<file path="src/rtl/adder_pipe.sv">
// adder_pipe: pipelined add/subtract unit with valid/ready handshakes.
// Operands are cut into STAGES slices of WIDTH/STAGES bits. Stage i resolves
// slice i and hands its carry to stage i+1. The A operand and the partial sum
// share one word that travels down the pipe: slices below i hold result bits,
// slices from i upward still hold A. The unconsumed upper slices of Bx travel
// in a packed skew chain whose segment for stage i holds only the slices that
// stage i+1 and later still need. One enable (adv) moves the whole pipe, so
// there is no control state machine.
module adder_pipe #(
    parameter int WIDTH  = 8,
    parameter int STAGES = 2
) (
    input  logic             clk,
    input  logic             rst,
    input  logic             inValid,
    output logic             inReady,
    input  logic [WIDTH-1:0] A,
    input  logic [WIDTH-1:0] B,
    input  logic             cIn,
    input  logic             sub,
    output logic             outValid,
    input  logic             outReady,
    output logic [WIDTH-1:0] sum,
    output logic             cOut,
    output logic             ovf
);

    localparam int SLICE = WIDTH / STAGES;

    logic             adv;
    logic [WIDTH-1:0] bx;

    // Per-stage registers: A/partial-sum word, slice carry, valid bit.
    logic [WIDTH-1:0] x_reg     [STAGES];
    logic             carry_reg [STAGES];
    logic             valid_reg [STAGES];
    logic             ovf_reg;

    assign bx       = sub ? ~B : B;
    // The pipe moves whenever the last stage is empty or being drained.
    assign adv      = !valid_reg[STAGES-1] || outReady;
    assign inReady  = adv;
    assign outValid = valid_reg[STAGES-1];
    assign sum      = x_reg[STAGES-1];
    assign cOut     = carry_reg[STAGES-1];
    assign ovf      = ovf_reg;

    if (STAGES == 1) begin : g_single
        logic [WIDTH:0] full_next;
        logic           ovf_next;

        assign full_next = {1'b0, A} + {1'b0, bx} + {{WIDTH{1'b0}}, cIn};
        assign ovf_next  = (A[WIDTH-1] == bx[WIDTH-1]) &&
                           (full_next[WIDTH-1] != A[WIDTH-1]);

        // Single register stage capturing the full-width result.
        always_ff @(posedge clk) begin
            if (rst) begin
                valid_reg[0] <= 1'b0;
                x_reg[0]     <= '0;
                carry_reg[0] <= 1'b0;
                ovf_reg      <= 1'b0;
            end else if (adv) begin
                valid_reg[0] <= inValid;
                x_reg[0]     <= full_next[WIDTH-1:0];
                carry_reg[0] <= full_next[WIDTH];
                ovf_reg      <= ovf_next;
            end
        end
    end else begin : g_multi
        // Segment i of the skew chain holds Bx slices i+1..STAGES-1.
        localparam int SKEW_W = SLICE * STAGES * (STAGES - 1) / 2;
        logic [SKEW_W-1:0] skew_reg;

        for (genvar gi = 0; gi < STAGES; gi++) begin : g_stage
            localparam int LO    = gi * SLICE;
            localparam int OFF_P = (gi == 0) ? 0 :
                                   (gi - 1) * WIDTH - SLICE * (gi - 1) * gi / 2;

            logic [WIDTH-1:0] x_in;
            logic [WIDTH-1:0] x_next;
            logic [SLICE-1:0] a_sl;
            logic [SLICE-1:0] b_sl;
            logic [SLICE-1:0] s_sl;
            logic             v_in;
            logic             c_in;
            logic             c_out;

            if (gi == 0) begin : g_first
                assign x_in = A;
                assign v_in = inValid;
                assign c_in = cIn;
                assign b_sl = bx[SLICE-1:0];
            end else begin : g_follow
                assign x_in = x_reg[gi-1];
                assign v_in = valid_reg[gi-1];
                assign c_in = carry_reg[gi-1];
                assign b_sl = skew_reg[OFF_P +: SLICE];
            end

            assign a_sl          = x_in[LO +: SLICE];
            assign {c_out, s_sl} = {1'b0, a_sl} + {1'b0, b_sl} + {{SLICE{1'b0}}, c_in};

            // Replace the consumed A slice with its result slice.
            always_comb begin
                x_next             = x_in;
                x_next[LO +: SLICE] = s_sl;
            end

            // Stage register: word, carry and valid advance together.
            always_ff @(posedge clk) begin
                if (rst) begin
                    valid_reg[gi] <= 1'b0;
                    x_reg[gi]     <= '0;
                    carry_reg[gi] <= 1'b0;
                end else if (adv) begin
                    valid_reg[gi] <= v_in;
                    x_reg[gi]     <= x_next;
                    carry_reg[gi] <= c_out;
                end
            end

            if (gi < STAGES - 1) begin : g_skew
                localparam int OFF = gi * WIDTH - SLICE * gi * (gi + 1) / 2;
                localparam int RW  = WIDTH - (gi + 1) * SLICE;

                if (gi == 0) begin : g_from_port
                    // Park the upper Bx slices that later stages still need.
                    always_ff @(posedge clk) begin
                        if (adv) begin
                            skew_reg[OFF +: RW] <= bx[WIDTH-1:SLICE];
                        end
                    end
                end else begin : g_from_prev
                    // Drop the slice this stage consumed, pass the rest on.
                    always_ff @(posedge clk) begin
                        if (adv) begin
                            skew_reg[OFF +: RW] <= skew_reg[OFF_P + SLICE +: RW];
                        end
                    end
                end
            end else begin : g_last
                // Signed overflow is judged on the MSB slice, held in A's top bit.
                always_ff @(posedge clk) begin
                    if (rst) begin
                        ovf_reg <= 1'b0;
                    end else if (adv) begin
                        ovf_reg <= (x_in[WIDTH-1] == b_sl[SLICE-1]) &&
                                   (s_sl[SLICE-1] != x_in[WIDTH-1]);
                    end
                end
            end
        end
    end

endmodule

</file>
<file path="config.mk">
export PLATFORM = asap7
export DESIGN_NAME = adder_pipe
export DESIGN_NICKNAME = d
export VERILOG_FILES = /design/src/rtl/adder_pipe.sv
export SDC_FILE = /design/constraint.sdc
export NUM_CORES = 1
export LEC_CHECK = 0
export ABC_AREA = 1
export ABC_CLOCK_PERIOD_IN_PS = 470
export BUFFER_PORTS_ARGS = -buffer_cell BUFx2_ASAP7_75t_R
export CAP_MARGIN = 5
export CORE_MARGIN = 3
export CORE_UTILIZATION = 56
export CORNER = BC
export CTS_BUF_LIST = BUFx8_ASAP7_75t_R
export CTS_CLUSTER_DIAMETER = 15
export DETAILED_ROUTE_END_ITERATION = 16
export PLACE_DENSITY_LB_ADDON = 0.05
export SLEW_MARGIN = 20
export SYNTH_ARGS = -nofsm -noshare
export SYNTH_HDL_FRONTEND = slang
export SYNTH_SLANG_ARGS = --single-unit
</file>
<file path="constraint.sdc">
# times in ps, capacitances in fF
create_clock -name clk -period 470 [get_ports clk]
set_input_delay 0 -clock clk [delete_from_list [all_inputs] [get_ports clk]]
set_output_delay 0 -clock clk [all_outputs]
set_load 2 [all_outputs]
</file>
<file path="asap7_excerpts/config.mk">
# Excerpt of asap7/config.mk
# The design's config.mk overrides what is set with ?=.
export DONT_USE_CELLS          = *x1p*_ASAP7* *xp*_ASAP7*
export DONT_USE_CELLS          += SDF* ICG*
export IO_PLACER_H             ?= M4
export IO_PLACER_V             ?= M5
export PLACE_DENSITY ?= 0.60
export MIN_ROUTING_LAYER       ?= M2
export MIN_CLK_ROUTING_LAYER   ?= M4
export MAX_ROUTING_LAYER       ?= M7
</file>
<file path="asap7_excerpts/tech.lef">
# Excerpt of asap7/lef/asap7_tech_1x_201209.lef
LAYER M1
  TYPE ROUTING ;
  DIRECTION VERTICAL ;
  PITCH 0.036 ;
  WIDTH 0.018 ;
END M1
LAYER M2
  TYPE ROUTING ;
  DIRECTION HORIZONTAL ;
  WIDTH 0.018 ;
  PITCH 0.045 0.036 ;
END M2
LAYER M3
  TYPE ROUTING ;
  DIRECTION VERTICAL ;
  PITCH 0.036 ;
  WIDTH 0.018 ;
END M3
LAYER M4
  TYPE ROUTING ;
  DIRECTION HORIZONTAL ;
  PITCH 0.048 ;
  WIDTH 0.024 ;
END M4
LAYER M5
  TYPE ROUTING ;
  DIRECTION VERTICAL ;
  PITCH 0.048 ;
  WIDTH 0.024 ;
END M5
LAYER M6
  TYPE ROUTING ;
  DIRECTION HORIZONTAL ;
  PITCH 0.064 ;
  WIDTH 0.032 ;
END M6
LAYER M7
  TYPE ROUTING ;
  DIRECTION VERTICAL ;
  PITCH 0.064 ;
  WIDTH 0.032 ;
  TYPE ROUTING ;
  DIRECTION VERTICAL ;
END M7
# Excerpt of asap7/lef/asap7sc7p5t_28_R_1x_220121a.lef
SITE asap7sc7p5t
  CLASS CORE ;
  SIZE 0.054 BY 0.270 ;
END asap7sc7p5t
</file>
<file path="asap7_excerpts/setRC.tcl">
# Excerpt of asap7/setRC.tcl
# kohm/um and fF/um, for estimates until the routed wires are extracted.
set_layer_rc -layer M2 -resistance 4.62311E-02 -capacitance 1.84542E-01
set_layer_rc -layer M3 -resistance 3.63251E-02 -capacitance 1.53955E-01
set_layer_rc -layer M4 -resistance 2.03083E-02 -capacitance 1.89434E-01
set_layer_rc -layer M5 -resistance 1.93005E-02 -capacitance 1.71593E-01
set_layer_rc -layer M6 -resistance 1.18619E-02 -capacitance 1.76146E-01
set_layer_rc -layer M7 -resistance 1.25311E-02 -capacitance 1.47030E-01
set_wire_rc -signal -resistance 3.23151E-02 -capacitance 1.73323E-01
set_wire_rc -clock -resistance 5.13971E-02 -capacitance 1.44549E-01
</file>
<file path="asap7_excerpts/cells.lib">
/* Parts of the Liberty data used for synthesis and timing (excerpt, values as in the source).
   Cells: for some kinds of gate, the type with the most instances after synthesis of run 1. It also
   covers part of the worst setup path after synthesis of run 1. Delay tables are given for some
   arcs of that path, cut to the rows and columns near its slews and loads. Where several tables fit
   an arc's edges, the slowest sets its delay; tables that set no delay on this path are left out.
   Units and nominal conditions, the same in each file, are given once. Other cells, attributes and
   tables are omitted. */
/* asap7/lib/NLDM/asap7sc7p5t_AO_RVT_FF_nldm_211120.lib.gz */
library (asap7sc7p5t_AO_RVT_FF_nldm_211120) {
  delay_model : table_lookup;
  capacitive_load_unit (1,ff);
  leakage_power_unit : "1pW";
  time_unit : "1ps";
  voltage_unit : "1V";
  nom_temperature : 0;
  nom_voltage : 0.77;
  operating_conditions (PVT_0P77V_0C) {
    process : 1;
    temperature : 0;
    voltage : 0.77;
  }
  lu_table_template (delay_template_7x7_x1) {
    variable_1 : input_net_transition;
    variable_2 : total_output_net_capacitance;
  }
  cell (AO22x1_ASAP7_75t_R) {
    area : 0.13122;
    leakage_power () {
      value : 71.8776;
    }
    pin (Y) {
      direction : output;
      function : "(A1 * A2) + (B1 * B2)";
      timing () {
        related_pin : "A1";
        timing_sense : positive_unate;
        timing_type : combinational;
        when : "(A2 * !B1 * !B2)";
        cell_rise (delay_template_7x7_x1) {
          index_1 ("5, 10");
          index_2 ("0.72, 1.44");
          values ( \
            "15.8379, 18.2614", \
            "16.8069, 19.223" \
          );
        }
      }
    }
    pin (A1) {
      direction : input;
      capacitance : 0.415121;
    }
    pin (A2) {
      direction : input;
      capacitance : 0.451093;
    }
    pin (B1) {
      direction : input;
      capacitance : 0.439486;
    }
    pin (B2) {
      direction : input;
      capacitance : 0.466129;
    }
  }
}
/* asap7/lib/NLDM/asap7sc7p5t_INVBUF_RVT_FF_nldm_220122.lib.gz */
library (asap7sc7p5t_INVBUF_RVT_FF_nldm_211120) {
  lu_table_template (delay_template_7x7_x1) {
    variable_1 : input_net_transition;
    variable_2 : total_output_net_capacitance;
  }
  cell (INVx1_ASAP7_75t_R) {
    area : 0.04374;
    leakage_power () {
      value : 32.6162;
    }
    pin (Y) {
      direction : output;
      function : "!A";
      timing () {
        related_pin : "A";
        timing_sense : negative_unate;
        timing_type : combinational;
        cell_rise (delay_template_7x7_x1) {
          index_1 ("20, 40");
          index_2 ("0.72, 1.44, 2.88");
          values ( \
            "8.68634, 11.5546, 16.0743", \
            "11.5826, 15.3862, 21.4407" \
          );
        }
        cell_fall (delay_template_7x7_x1) {
          index_1 ("10, 20, 40");
          index_2 ("1.44, 2.88, 5.76, 11.52");
          values ( \
            "7.93671, 11.3697, 17.9746, 31.2557", \
            "10.1602, 14.3589, 21.2492, 34.4354", \
            "13.0167, 18.6943, 27.2499, 40.9069" \
          );
        }
      }
    }
    pin (A) {
      direction : input;
      capacitance : 0.683716;
    }
  }
}
/* asap7/lib/NLDM/asap7sc7p5t_SIMPLE_RVT_FF_nldm_211120.lib.gz */
library (asap7sc7p5t_SIMPLE_RVT_FF_nldm_250407) {
  lu_table_template (delay_template_7x7) {
    variable_1 : input_net_transition;
    variable_2 : total_output_net_capacitance;
  }
  cell (FAx1_ASAP7_75t_R) {
    area : 0.20412;
    cell_leakage_power : 145.43;
    leakage_power () {
      value : 145.43;
    }
    pin (CON) {
      direction : output;
      function : "(!A * !B) + (!A * !CI) + (!B * !CI)";
      timing () {
        related_pin : "B";
        timing_sense : negative_unate;
        timing_type : combinational;
        when : "(!A * CI)";
        cell_rise (delay_template_7x7) {
          index_1 ("10, 20");
          index_2 ("0.72, 1.44, 2.88");
          values ( \
            "16.3148, 20.2073, 27.7432", \
            "19.2649, 23.1567, 30.7468" \
          );
        }
      }
      timing () {
        related_pin : "CI";
        timing_sense : negative_unate;
        timing_type : combinational;
        when : "(!A * B)";
        cell_rise (delay_template_7x7) {
          index_1 ("5, 10, 20");
          index_2 ("0.72, 1.44");
          values ( \
            "13.4748, 17.357", \
            "14.9002, 18.8075", \
            "17.9819, 21.8717" \
          );
        }
      }
    }
    pin (SN) {
      direction : output;
      function : "(A * B * !CI) + (A * !B * CI) + (!A * B * CI) + (!A * !B * !CI)";
      timing () {
        related_pin : "CI";
        timing_sense : positive_unate;
        timing_type : combinational;
        when : "(!A * B)";
        cell_fall (delay_template_7x7) {
          index_1 ("10, 20");
          index_2 ("0.72, 1.44");
          values ( \
            "27.638, 36.8233", \
            "30.5261, 39.8049" \
          );
        }
      }
    }
    pin (A) {
      direction : input;
      capacitance : 2.04328;
    }
    pin (B) {
      direction : input;
      capacitance : 2.24198;
    }
    pin (CI) {
      direction : input;
      capacitance : 1.65129;
    }
  }
  cell (XOR2x2_ASAP7_75t_R) {
    area : 0.16038;
    cell_leakage_power : 157.72;
    leakage_power () {
      value : 157.72;
    }
    pin (Y) {
      direction : output;
      function : "(A * !B) + (!A * B)";
    }
    pin (A) {
      direction : input;
      capacitance : 0.995826;
    }
    pin (B) {
      direction : input;
      capacitance : 1.08174;
    }
  }
}
/* asap7/lib/NLDM/asap7sc7p5t_SEQ_RVT_FF_nldm_220123.lib */
library (asap7sc7p5t_SEQ_RVT_FF_nldm_220123) {
  lu_table_template (delay_template_7x7) {
    variable_1 : input_net_transition;
    variable_2 : total_output_net_capacitance;
  }
  cell (DFFHQNx1_ASAP7_75t_R) {
    area : 0.2916;
    leakage_power () {
      value : 150.698;
    }
    pin (QN) {
      direction : output;
      function : "IQN";
      timing () {
        related_pin : "CLK";
        timing_sense : non_unate;
        timing_type : rising_edge;
        cell_rise (delay_template_7x7) {
          index_1 ("5, 10, 20");
          index_2 ("0.72, 1.44, 2.88");
          values ( \
            "33.7549, 37.0862, 42.5329", \
            "35.3278, 38.6193, 44.0722", \
            "37.8917, 41.225, 46.6707" \
          );
        }
      }
    }
    pin (CLK) {
      direction : input;
      capacitance : 0.52201;
    }
    pin (D) {
      direction : input;
      capacitance : 0.62135;
    }
    ff (IQN,IQNN) {
      clocked_on : "CLK";
      next_state : "!D";
    }
  }
}
</file>
=== Cells and area after synthesis of run 1, for the excerpt's cell types ===
{| class="wikitable"
|+ Cells by type
! cell type !! number !! area of all instances (µm²)
|-
| INVx1 || 44 || 1.925
|-
| DFFHQNx1 || 25 || 7.290
|-
| AO22x1 || 16 || 2.100
|-
| XOR2x2 || 9 || 1.443
|-
| FAx1 || 6 || 1.225
|-
| types not in the excerpt (16) || 44 || 4.476
|-
| all cells || 144 || 18.458
|}

=== Worst setup path after synthesis of run 1, arc by arc ===
No wires, ideal clock.

* Path type: reg2reg
* Clock arrival at the launching flip-flop: 0.0 ps

{| class="wikitable"
|+ Arc by arc
! cell type !! timing arc !! edge in and out !! input transition (ps) !! load (fF) !! arc delay (ps) !! arrival at the output (ps)
|-
| DFFHQNx1 || CLK -> QN || rise -> rise || 0.0 || 0.68 || 32.0 || 32.0
|-
| INVx1 || A -> Y || rise -> fall || 12.4 || 2.82 || 11.9 || 43.9
|-
| FAx1 || B -> CON || fall -> rise || 16.3 || 0.68 || 18.0 || 61.9
|-
| INVx1 || A -> Y || rise -> fall || 26.0 || 1.65 || 11.7 || 73.6
|-
| FAx1 || CI -> CON || fall -> rise || 14.2 || 0.68 || 16.0 || 89.6
|-
| INVx1 || A -> Y || rise -> fall || 25.6 || 1.65 || 11.6 || 101.3
|-
| FAx1 || CI -> CON || fall -> rise || 14.2 || 0.68 || 16.0 || 117.2
|-
| INVx1 || A -> Y || rise -> fall || 25.6 || 2.92 || 15.7 || 132.9
|-
| FAx1 || CI -> SN || fall -> fall || 19.7 || 0.68 || 30.0 || 162.9
|-
| INVx1 || A -> Y || fall -> rise || 21.7 || 0.42 || 7.7 || 170.6
|-
| AO22x1 || A1 -> Y || rise -> rise || 8.9 || 0.62 || 16.3 || 186.8
|}

* Arrival: 186.8 ps
* Required time: 454.7 ps
* Path slack: 267.9 ps

==> results of run 1 <==
## tightest hold or removal path, cell delays in order
cell	delay, ps
BUFx2	12
FAx1	13
INVx1	6
AO22x1	15
## power groups by stage
stage	clock [mW]	combinational [mW]	sequential, mW
floorplan	0	0.0480	0.0996
global route	0.0566	0.0679	0.0976
CTS	0.0542	0.0648	0.0974
finish	0.0537	0.0639	0.0973
detailed placement	0	0.0613	0.0998
global placement	0	0.0605	0.0997
## layout make-up
type	count	area, sq um	share of cell area (%)
Clock buffer	3	0.525	2.24
Multi-Input combinational cell	69	8.75	37.3
Tap cell	40	1.17	4.97
Inverter	45	1.98	8.45
Clock inverter	1	0.0437	0.186
Sequential cell	25	7.29	31.1
Timing Repair Buffer	51	3.72	15.8
## worst paths after layout
path	endpoint	slack [ps]	cells after the start
max	x_reg[1][7]	265	10
min	x_reg[0][0]	-0.1	4
max reg2reg	x_reg[1][7]	265	10
min reg2reg	x_reg[1][6]	43	2
## logic make-up after synthesis
logic type               count (synthesis)  share of synthesized area [%]
XOR/XNOR                                12                           10.6
AND/OR/NAND/NOR                         16                           7.90
AO/OA/AOI/OAI                           35                           22.3
buffers and inverters                   50                           13.1
adder cells (fa/ha/maj)                  6                           6.64
flip-flops                              25                           39.5
## metrics by stage
step / util [%] / instances
floorplan: - / 144
global placement: 70.5 / 212
detailed placement: 70.5 / 212
CTS: 76.7 / 234
global route: 76.7 / 234
finish: 76.7 / 234
## layout by cell type (no fill, tap or decap), types with 2 or more instances in the layout
cell type and instances:
AOI21x1 4, NAND2x1 4, XOR2x1 2, FAx1 6
AO22x1 16, INVx1 45, OAI21x1 6, AND2x2 5
AO21x1 6, BUFx2 51, BUFx8 3, NOR2x1 5
DFFHQNx1 25, XOR2x2 9
## per-layer routing
layer / GRT usage, % / share of wire (%)
M3: 5.29 / 39
M7: 0 / 0
M5: 1.90 / 8.3
M6: 0 / 0
M2: 5.83 / 34
M4: 2.57 / 17
==> results.ini, run 1 <==
[run_status]
status = finished with violations
failed_checks = hold timing

[global_route]
grt_pass1_wl_um = 559
grt_pass1_vias = 1223
grt.overflow.total = 0
grt_max_degree = 22
grt_use_total_pct = 3.13

[cts]
clk_latency_ps = 34
cts_root_buf = BUFx8
clk_path_buf_depth = 2
cts_made_buffers = 3
cts_resized = 0
cts_setup_buffers = 0
htree_num_levels = 1
ctsHoldBuffers = 18
clock_sinks = 25
path_clk_slew_ps = 13
cts_tree = built

[placed_design]
gp_congestion = 0.458
dp_slack_ps = 258
placed_area_sq_um = 21.6
portBuffers = 33
dpl.hpwl_um = 286

[synthesis]
synthCells = 144
synth_top_cells_by_count = 44 x INVx1, 25 x DFFHQNx1, 16 x AO22x1
syn_nets = 172
yosysMostFrequentCell = INVx1
ys.flop_type = DFFHQNx1
synthArstFlopShare_pct = 0
yosysSeqAreaShare_pct = 39.5
netlist_top_cells_area = DFFHQNx1 39%, AO22x1 11%, INVx1 10%, XOR2x2 7.8%, FAx1 6.6%
synth-seq-cells = 25
netlist.area_leader.share_pct = 39.5
synth_cell_type_count = 21
ys_warn_count = 1
avgSynthCellArea_sq_um = 0.128
syn_area_sq_um = 18.5
yosys.area.top_type = DFFHQNx1

[cells_and_area]
fin_nets = 223
fillers = 159
fin_area_sq_um = 23.5
diodes = 0
area_growth_syn_to_layout_pct = 27.2
layout-drive-gt1-share_pct = 38.1
largest_reg_flops = 16

[worst_setup_path]
worstPathCellList = INVx1 -> FAx1 -> INVx1 -> FAx1 -> INVx1 -> FAx1 -> INVx1 -> FAx1 -> INVx1 -> AO22x1
worstSetupPathType = register to register
cpLargestDelayFamily = adder cells
cp-start-kind = register
cp_common_cell = INVx1
crit_arrival_ps = 234
crit_path_max_fanout = 3
r2r_start = g_multi.g_stage[1].b_sl[0]
required_ps = 499
slowest_stage = DFFHQNx1
cp-end-kind = register
crit_start = g_multi.g_stage[1].b_sl[0]
max_stage_delay_ps = 36
path_buf_inv = 5

[pwr]
p_sw_uw = 59.1
internal_power_uw = 156
power_density_nw_per_um2 = 9150
p_leak_nw = 13.3
ir_drop_uv = 8000
pwr-share-seq_pct = 45.3
p_total_uw = 215
p_comb_share_pct = 29.7
clockPowerShare_pct = 25.0
swShare_pct = 27.5

[die]
coreArea_sq_um = 30.6
die_y_um = 11.7
initial_utilization_pct = 60.3
die_area_sq_um = 138
row_count = 20
chipWidth_um = 11.7
pin_count = 34

[min_path]
worst_hold_path_type = input port to register
hp-start = cIn

[timing]
finalSetupViolCount = 0
finClkSkew_ps = 1.62
tightest_slew_ps = 92.0
slew_headroom_pct = 71.3
fin_crit_sh_pct = 43.6
timing.hold.ws_ps = -0.133
finalHoldViolCount = 1
rsz0062_at_grt = false
max_clock_freq_mhz = 4880
slew_viol_final = 0
period_needed_ps = 205
finalWorstSetupSlack_ps = 265
timing.setup.tns_ps = 0

[drt]
vias = 1189
vias_per_cell = 5.08
wl_m2_um = 116
wire_per_inst_um = 1.44
wl_um = 337
antenna_left = 0
drtIter0Drc = 11
drtPass1Iterations = 2
wl_m4_um = 58
drc = 0
wl_m3_um = 133

[flow_run]
cap_violations = 0

(Power assumes the default switching activity.)
==> run 2, diff against run 1 <==
--- a/config.mk
+++ b/config.mk
@@ -5,12 +5,12 @@
 export SDC_FILE = /design/constraint.sdc
 export NUM_CORES = 1
 export LEC_CHECK = 0
-export ABC_AREA = 1
-export ABC_CLOCK_PERIOD_IN_PS = 470
+export ABC_AREA = 0
+export ABC_CLOCK_PERIOD_IN_PS = 180
 export BUFFER_PORTS_ARGS = -buffer_cell BUFx2_ASAP7_75t_R
 export CAP_MARGIN = 5
 export CORE_MARGIN = 3
-export CORE_UTILIZATION = 56
+export CORE_UTILIZATION = 50
 export CORNER = BC
 export CTS_BUF_LIST = BUFx8_ASAP7_75t_R
 export CTS_CLUSTER_DIAMETER = 15
==> constraint.sdc (replaced) <==
# times in ps, capacitances in fF
create_clock -name clk -period 180 [get_ports clk]
set_input_delay 0 -clock clk [delete_from_list [all_inputs] [get_ports clk]]
set_output_delay 0 -clock clk [all_outputs]
set_load 2 [all_outputs]
==> run 2 against run 1 <==
Effect of this change:
- the flow finishes with violations (hold timing, setup timing)
- clock power grew to 2.8 times the previous value
- clock skew grew 0.17 ps
- final cell count shrank 0.43%
- core utilization shrank 4.6 points
- power grew to 2.7 times the previous value
- clock-buffer cell count is the same
- die area grew 4.3%
- combinational power grew to 2.8 times the previous value
- non-clock buffer count grew 14
- fmax shrank 1.8%
- sequential power grew to 2.7 times the previous value
- wire length grew 9.8%
- critical endpoint unchanged
- largest cell class unchanged
==> results.ini, run 2 <==
[timing]
tightest_slew_ps = 75.5  ; -16.5 ps
finalSetupViolCount = 2  ; +2
finalWorstSetupSlack_ps = -28.8  ; -294 ps
finalHoldViolCount = 1  ; unchanged
period_needed_ps = 209  ; +3.85 ps
slew_headroom_pct = 76.4  ; +5.1 points
timing.hold.ws_ps = -0.655  ; -0.522 ps
slew_viol_final = 0  ; unchanged
fin_crit_sh_pct = 116  ; +72 points
finClkSkew_ps = 1.79  ; +0.165 ps
max_clock_freq_mhz = 4790  ; -1.8%
rsz0062_at_grt = true

[worst_setup_path]
crit_arrival_ps = 231  ; -3 ps
endpoint = x_reg[1][7]
worstPathCellList = INVx2 -> FAx1 -> INVx1 -> FAx1 -> INVx1 -> FAx1 -> INVx1 -> FAx1 -> OAI22x1
rr_endpoint = x_reg[1][7]
crit_path_max_fanout = 2  ; -1
r2r_start = g_multi.g_stage[1].b_sl[0]
crit_start = g_multi.g_stage[1].b_sl[0]
max_stage_delay_ps = 40  ; +4 ps
worstSetupPathType = register to register
slowest_stage = DFFHQNx1
r2r_slack_ps = -29  ; -294 ps
cp-start-kind = register
cp-end-kind = register
r2r_cells = 9  ; -1
cp_common_cell = FAx1
required_ps = 203  ; -296 ps

[synthesis]
netlist_top_cells_area = DFFHQNx1 41%, OAI22x1 15%, INVx1 8.0%, FAx1 6.8%, XOR2x2 6.3%
ys_warn_count = 1  ; unchanged
synth_top_cells_by_count = 33 x INVx1, 25 x DFFHQNx1, 18 x OAI22x1
syn_nets = 154  ; -10%
synthArstFlopShare_pct = 0  ; unchanged
yosysMostFrequentCell = INVx1
yosys.area.top_type = DFFHQNx1
synthCells = 126  ; -13%
avgSynthCellArea_sq_um = 0.142  ; +11%
synth_cell_type_count = 25  ; +19%
netlist.area_leader.share_pct = 40.6  ; +1.1 points
synth-seq-cells = 25  ; unchanged
syn_area_sq_um = 17.9  ; -2.8%
ys.flop_type = DFFHQNx1
yosysSeqAreaShare_pct = 40.6  ; +1.1 points

[die]
row_count = 21  ; +5.0%
coreArea_sq_um = 33.7  ; +10%
die_y_um = 12.0  ; +2.1%
initial_utilization_pct = 53.3  ; -7.0 points
pin_count = 34  ; unchanged
chipWidth_um = 12.0  ; +2.1%
die_area_sq_um = 144  ; +4.3%

[pwr]
p_leak_nw = 14.2  ; +6.8%
p_total_uw = 591  ; +170%
power_density_nw_per_um2 = 24300  ; +170%
ir_drop_uv = 8710  ; +8.9%

[cells_and_area]
fillers = 173  ; +8.8%
layout-drive-gt1-share_pct = 48.7  ; +11 points
largest_reg_flops = 16  ; unchanged
final_cell_mix = 56 x BUFx2, 32 x INVx1, 25 x DFFHQNx1
fin_area_sq_um = 24.3  ; +3.4%
layout_commonest_cell = BUFx2
final_core_util_pct = 72.1  ; -4.6 points
fin_nets = 220  ; -1.3%
area_growth_syn_to_layout_pct = 35.3
diodes = 0  ; unchanged

[placed_design]
placed_area_sq_um = 21.8  ; +0.95%
portBuffers = 33  ; unchanged
gp_congestion = 0.484  ; +5.7%
dpl.hpwl_um = 308  ; +7.9%

[min_path]
hp-start = A[7]
worst_hold_path_type = input port to register

[global_route]
grt.overflow.total = 0  ; unchanged
grt_pass1_vias = 1343  ; +9.8%
grt_max_degree = 18  ; -18%
grt_pass1_wl_um = 617  ; +10%
grt_use_total_pct = 3.26  ; +0.13 points

[run_status]
status = finished with violations
failed_checks = hold timing, setup timing

[cts]
clock_sinks = 25  ; unchanged
clk_path_buf_depth = 2  ; unchanged
path_clk_slew_ps = 14  ; about the same
cts_made_buffers = 3  ; unchanged
htree_num_levels = 1  ; unchanged
cts_tree = built
clk_latency_ps = 35  ; about the same
cts_root_buf = BUFx8

[drt]
vias_per_cell = 5.27  ; +3.8%
wl_um = 370  ; +9.8%
drtIter0Drc = 12  ; +1
drc = 0  ; unchanged
wire_per_inst_um = 1.59  ; +10%
vias = 1229  ; +3.4%
antenna_left = 0  ; unchanged
drtPass1Iterations = 2  ; unchanged

[flow_run]
cap_violations = 0  ; unchanged

## run 2: cell type report
| type | instances | area (sq um) | share of cell area (%) |
|---|---|---|---|
| Tap cell | 42 | 1.22 | 5.05 |
| Clock inverter | 1 | 0.0875 | 0.360 |
| Multi-Input combinational cell | 63 | 8.72 | 35.9 |
| Clock buffer | 3 | 0.525 | 2.16 |
| Timing Repair Buffer | 65 | 4.87 | 20.1 |
| Sequential cell | 25 | 7.29 | 30.0 |
| Inverter | 34 | 1.56 | 6.43 |
## run 2: worst min-delay path by stage
| stage | to | slack, ps | depth (start not counted) |
|---|---|---|---|
| 2_1_floorplan | valid_reg[1] | -5 | 1 |
| 3_3_place_gp | valid_reg[1] | 11 | 2 |
| 3_5_place_dp | valid_reg[1] | 12 | 2 |
| 4_1_cts | x_reg[0][7] | 0.2 | 5 |
| 5_1_grt | x_reg[0][7] | 0.2 | 5 |
| 6_report | x_reg[0][7] | -0.7 | 5 |
## run 2: metrics by stage
step	setup WS (ps)	hold slack, ps	cells	TNS [ps]
after floorplan	-27.4	-5.27	126	-51.4
after global placement	-27.9	11.4	204	-54.3
after detailed placement	-30.6	11.7	204	-67.2
after CTS	-33.1	0.151	233	-67.9
after global routing	-37.2	0.179	233	-79.1
final	-28.8	-0.655	233	-53.6
## run 2: kinds of logic (layout without fill, tap and decap cells)
group,count (synthesis),after routing,synth area share [%]
buf+inv,38,103,10.8
compound gates,30,30,22.1
flops,25,25,40.6
simple gates,13,13,7.47
xor+xnor,11,11,9.99
fa+ha+maj,9,9,9.02
## run 2: layer usage
layer  up-vias  routed length, um  GRT usage [%]
M3          51                165           6.09
M2         644                112           5.31
M7           -                  0              0
M4          17                 66           3.18
M5           0                 25           1.56
M6           0                  0              0
M1         517                  -              -
## run 2: critical path: cells and delay by family (launching register included)
family          cells  cell delay, ps
compound gates      1              14
flops               1              40
buf+inv             4              49
fa+ha+maj           4              93
## run 2: power breakdown
part	switching [mW]	internal [mW]	total (mW)
logic	0.0817	0.0956	0.177
clock network	0.0697	0.0794	0.149
registers	0.0179	0.246	0.264
total	0.169	0.421	0.591
## run 2: timing repair
item / 4_1_cts / 5_1_grt
setup buffers: 2 / 0
hold endpoints to repair: 14 / 0
gates resized for setup: 1 / 0
endpoints found under the setup margin: 3 / 4
hold buffers: 23 / 0
pin swaps: 8 / 4
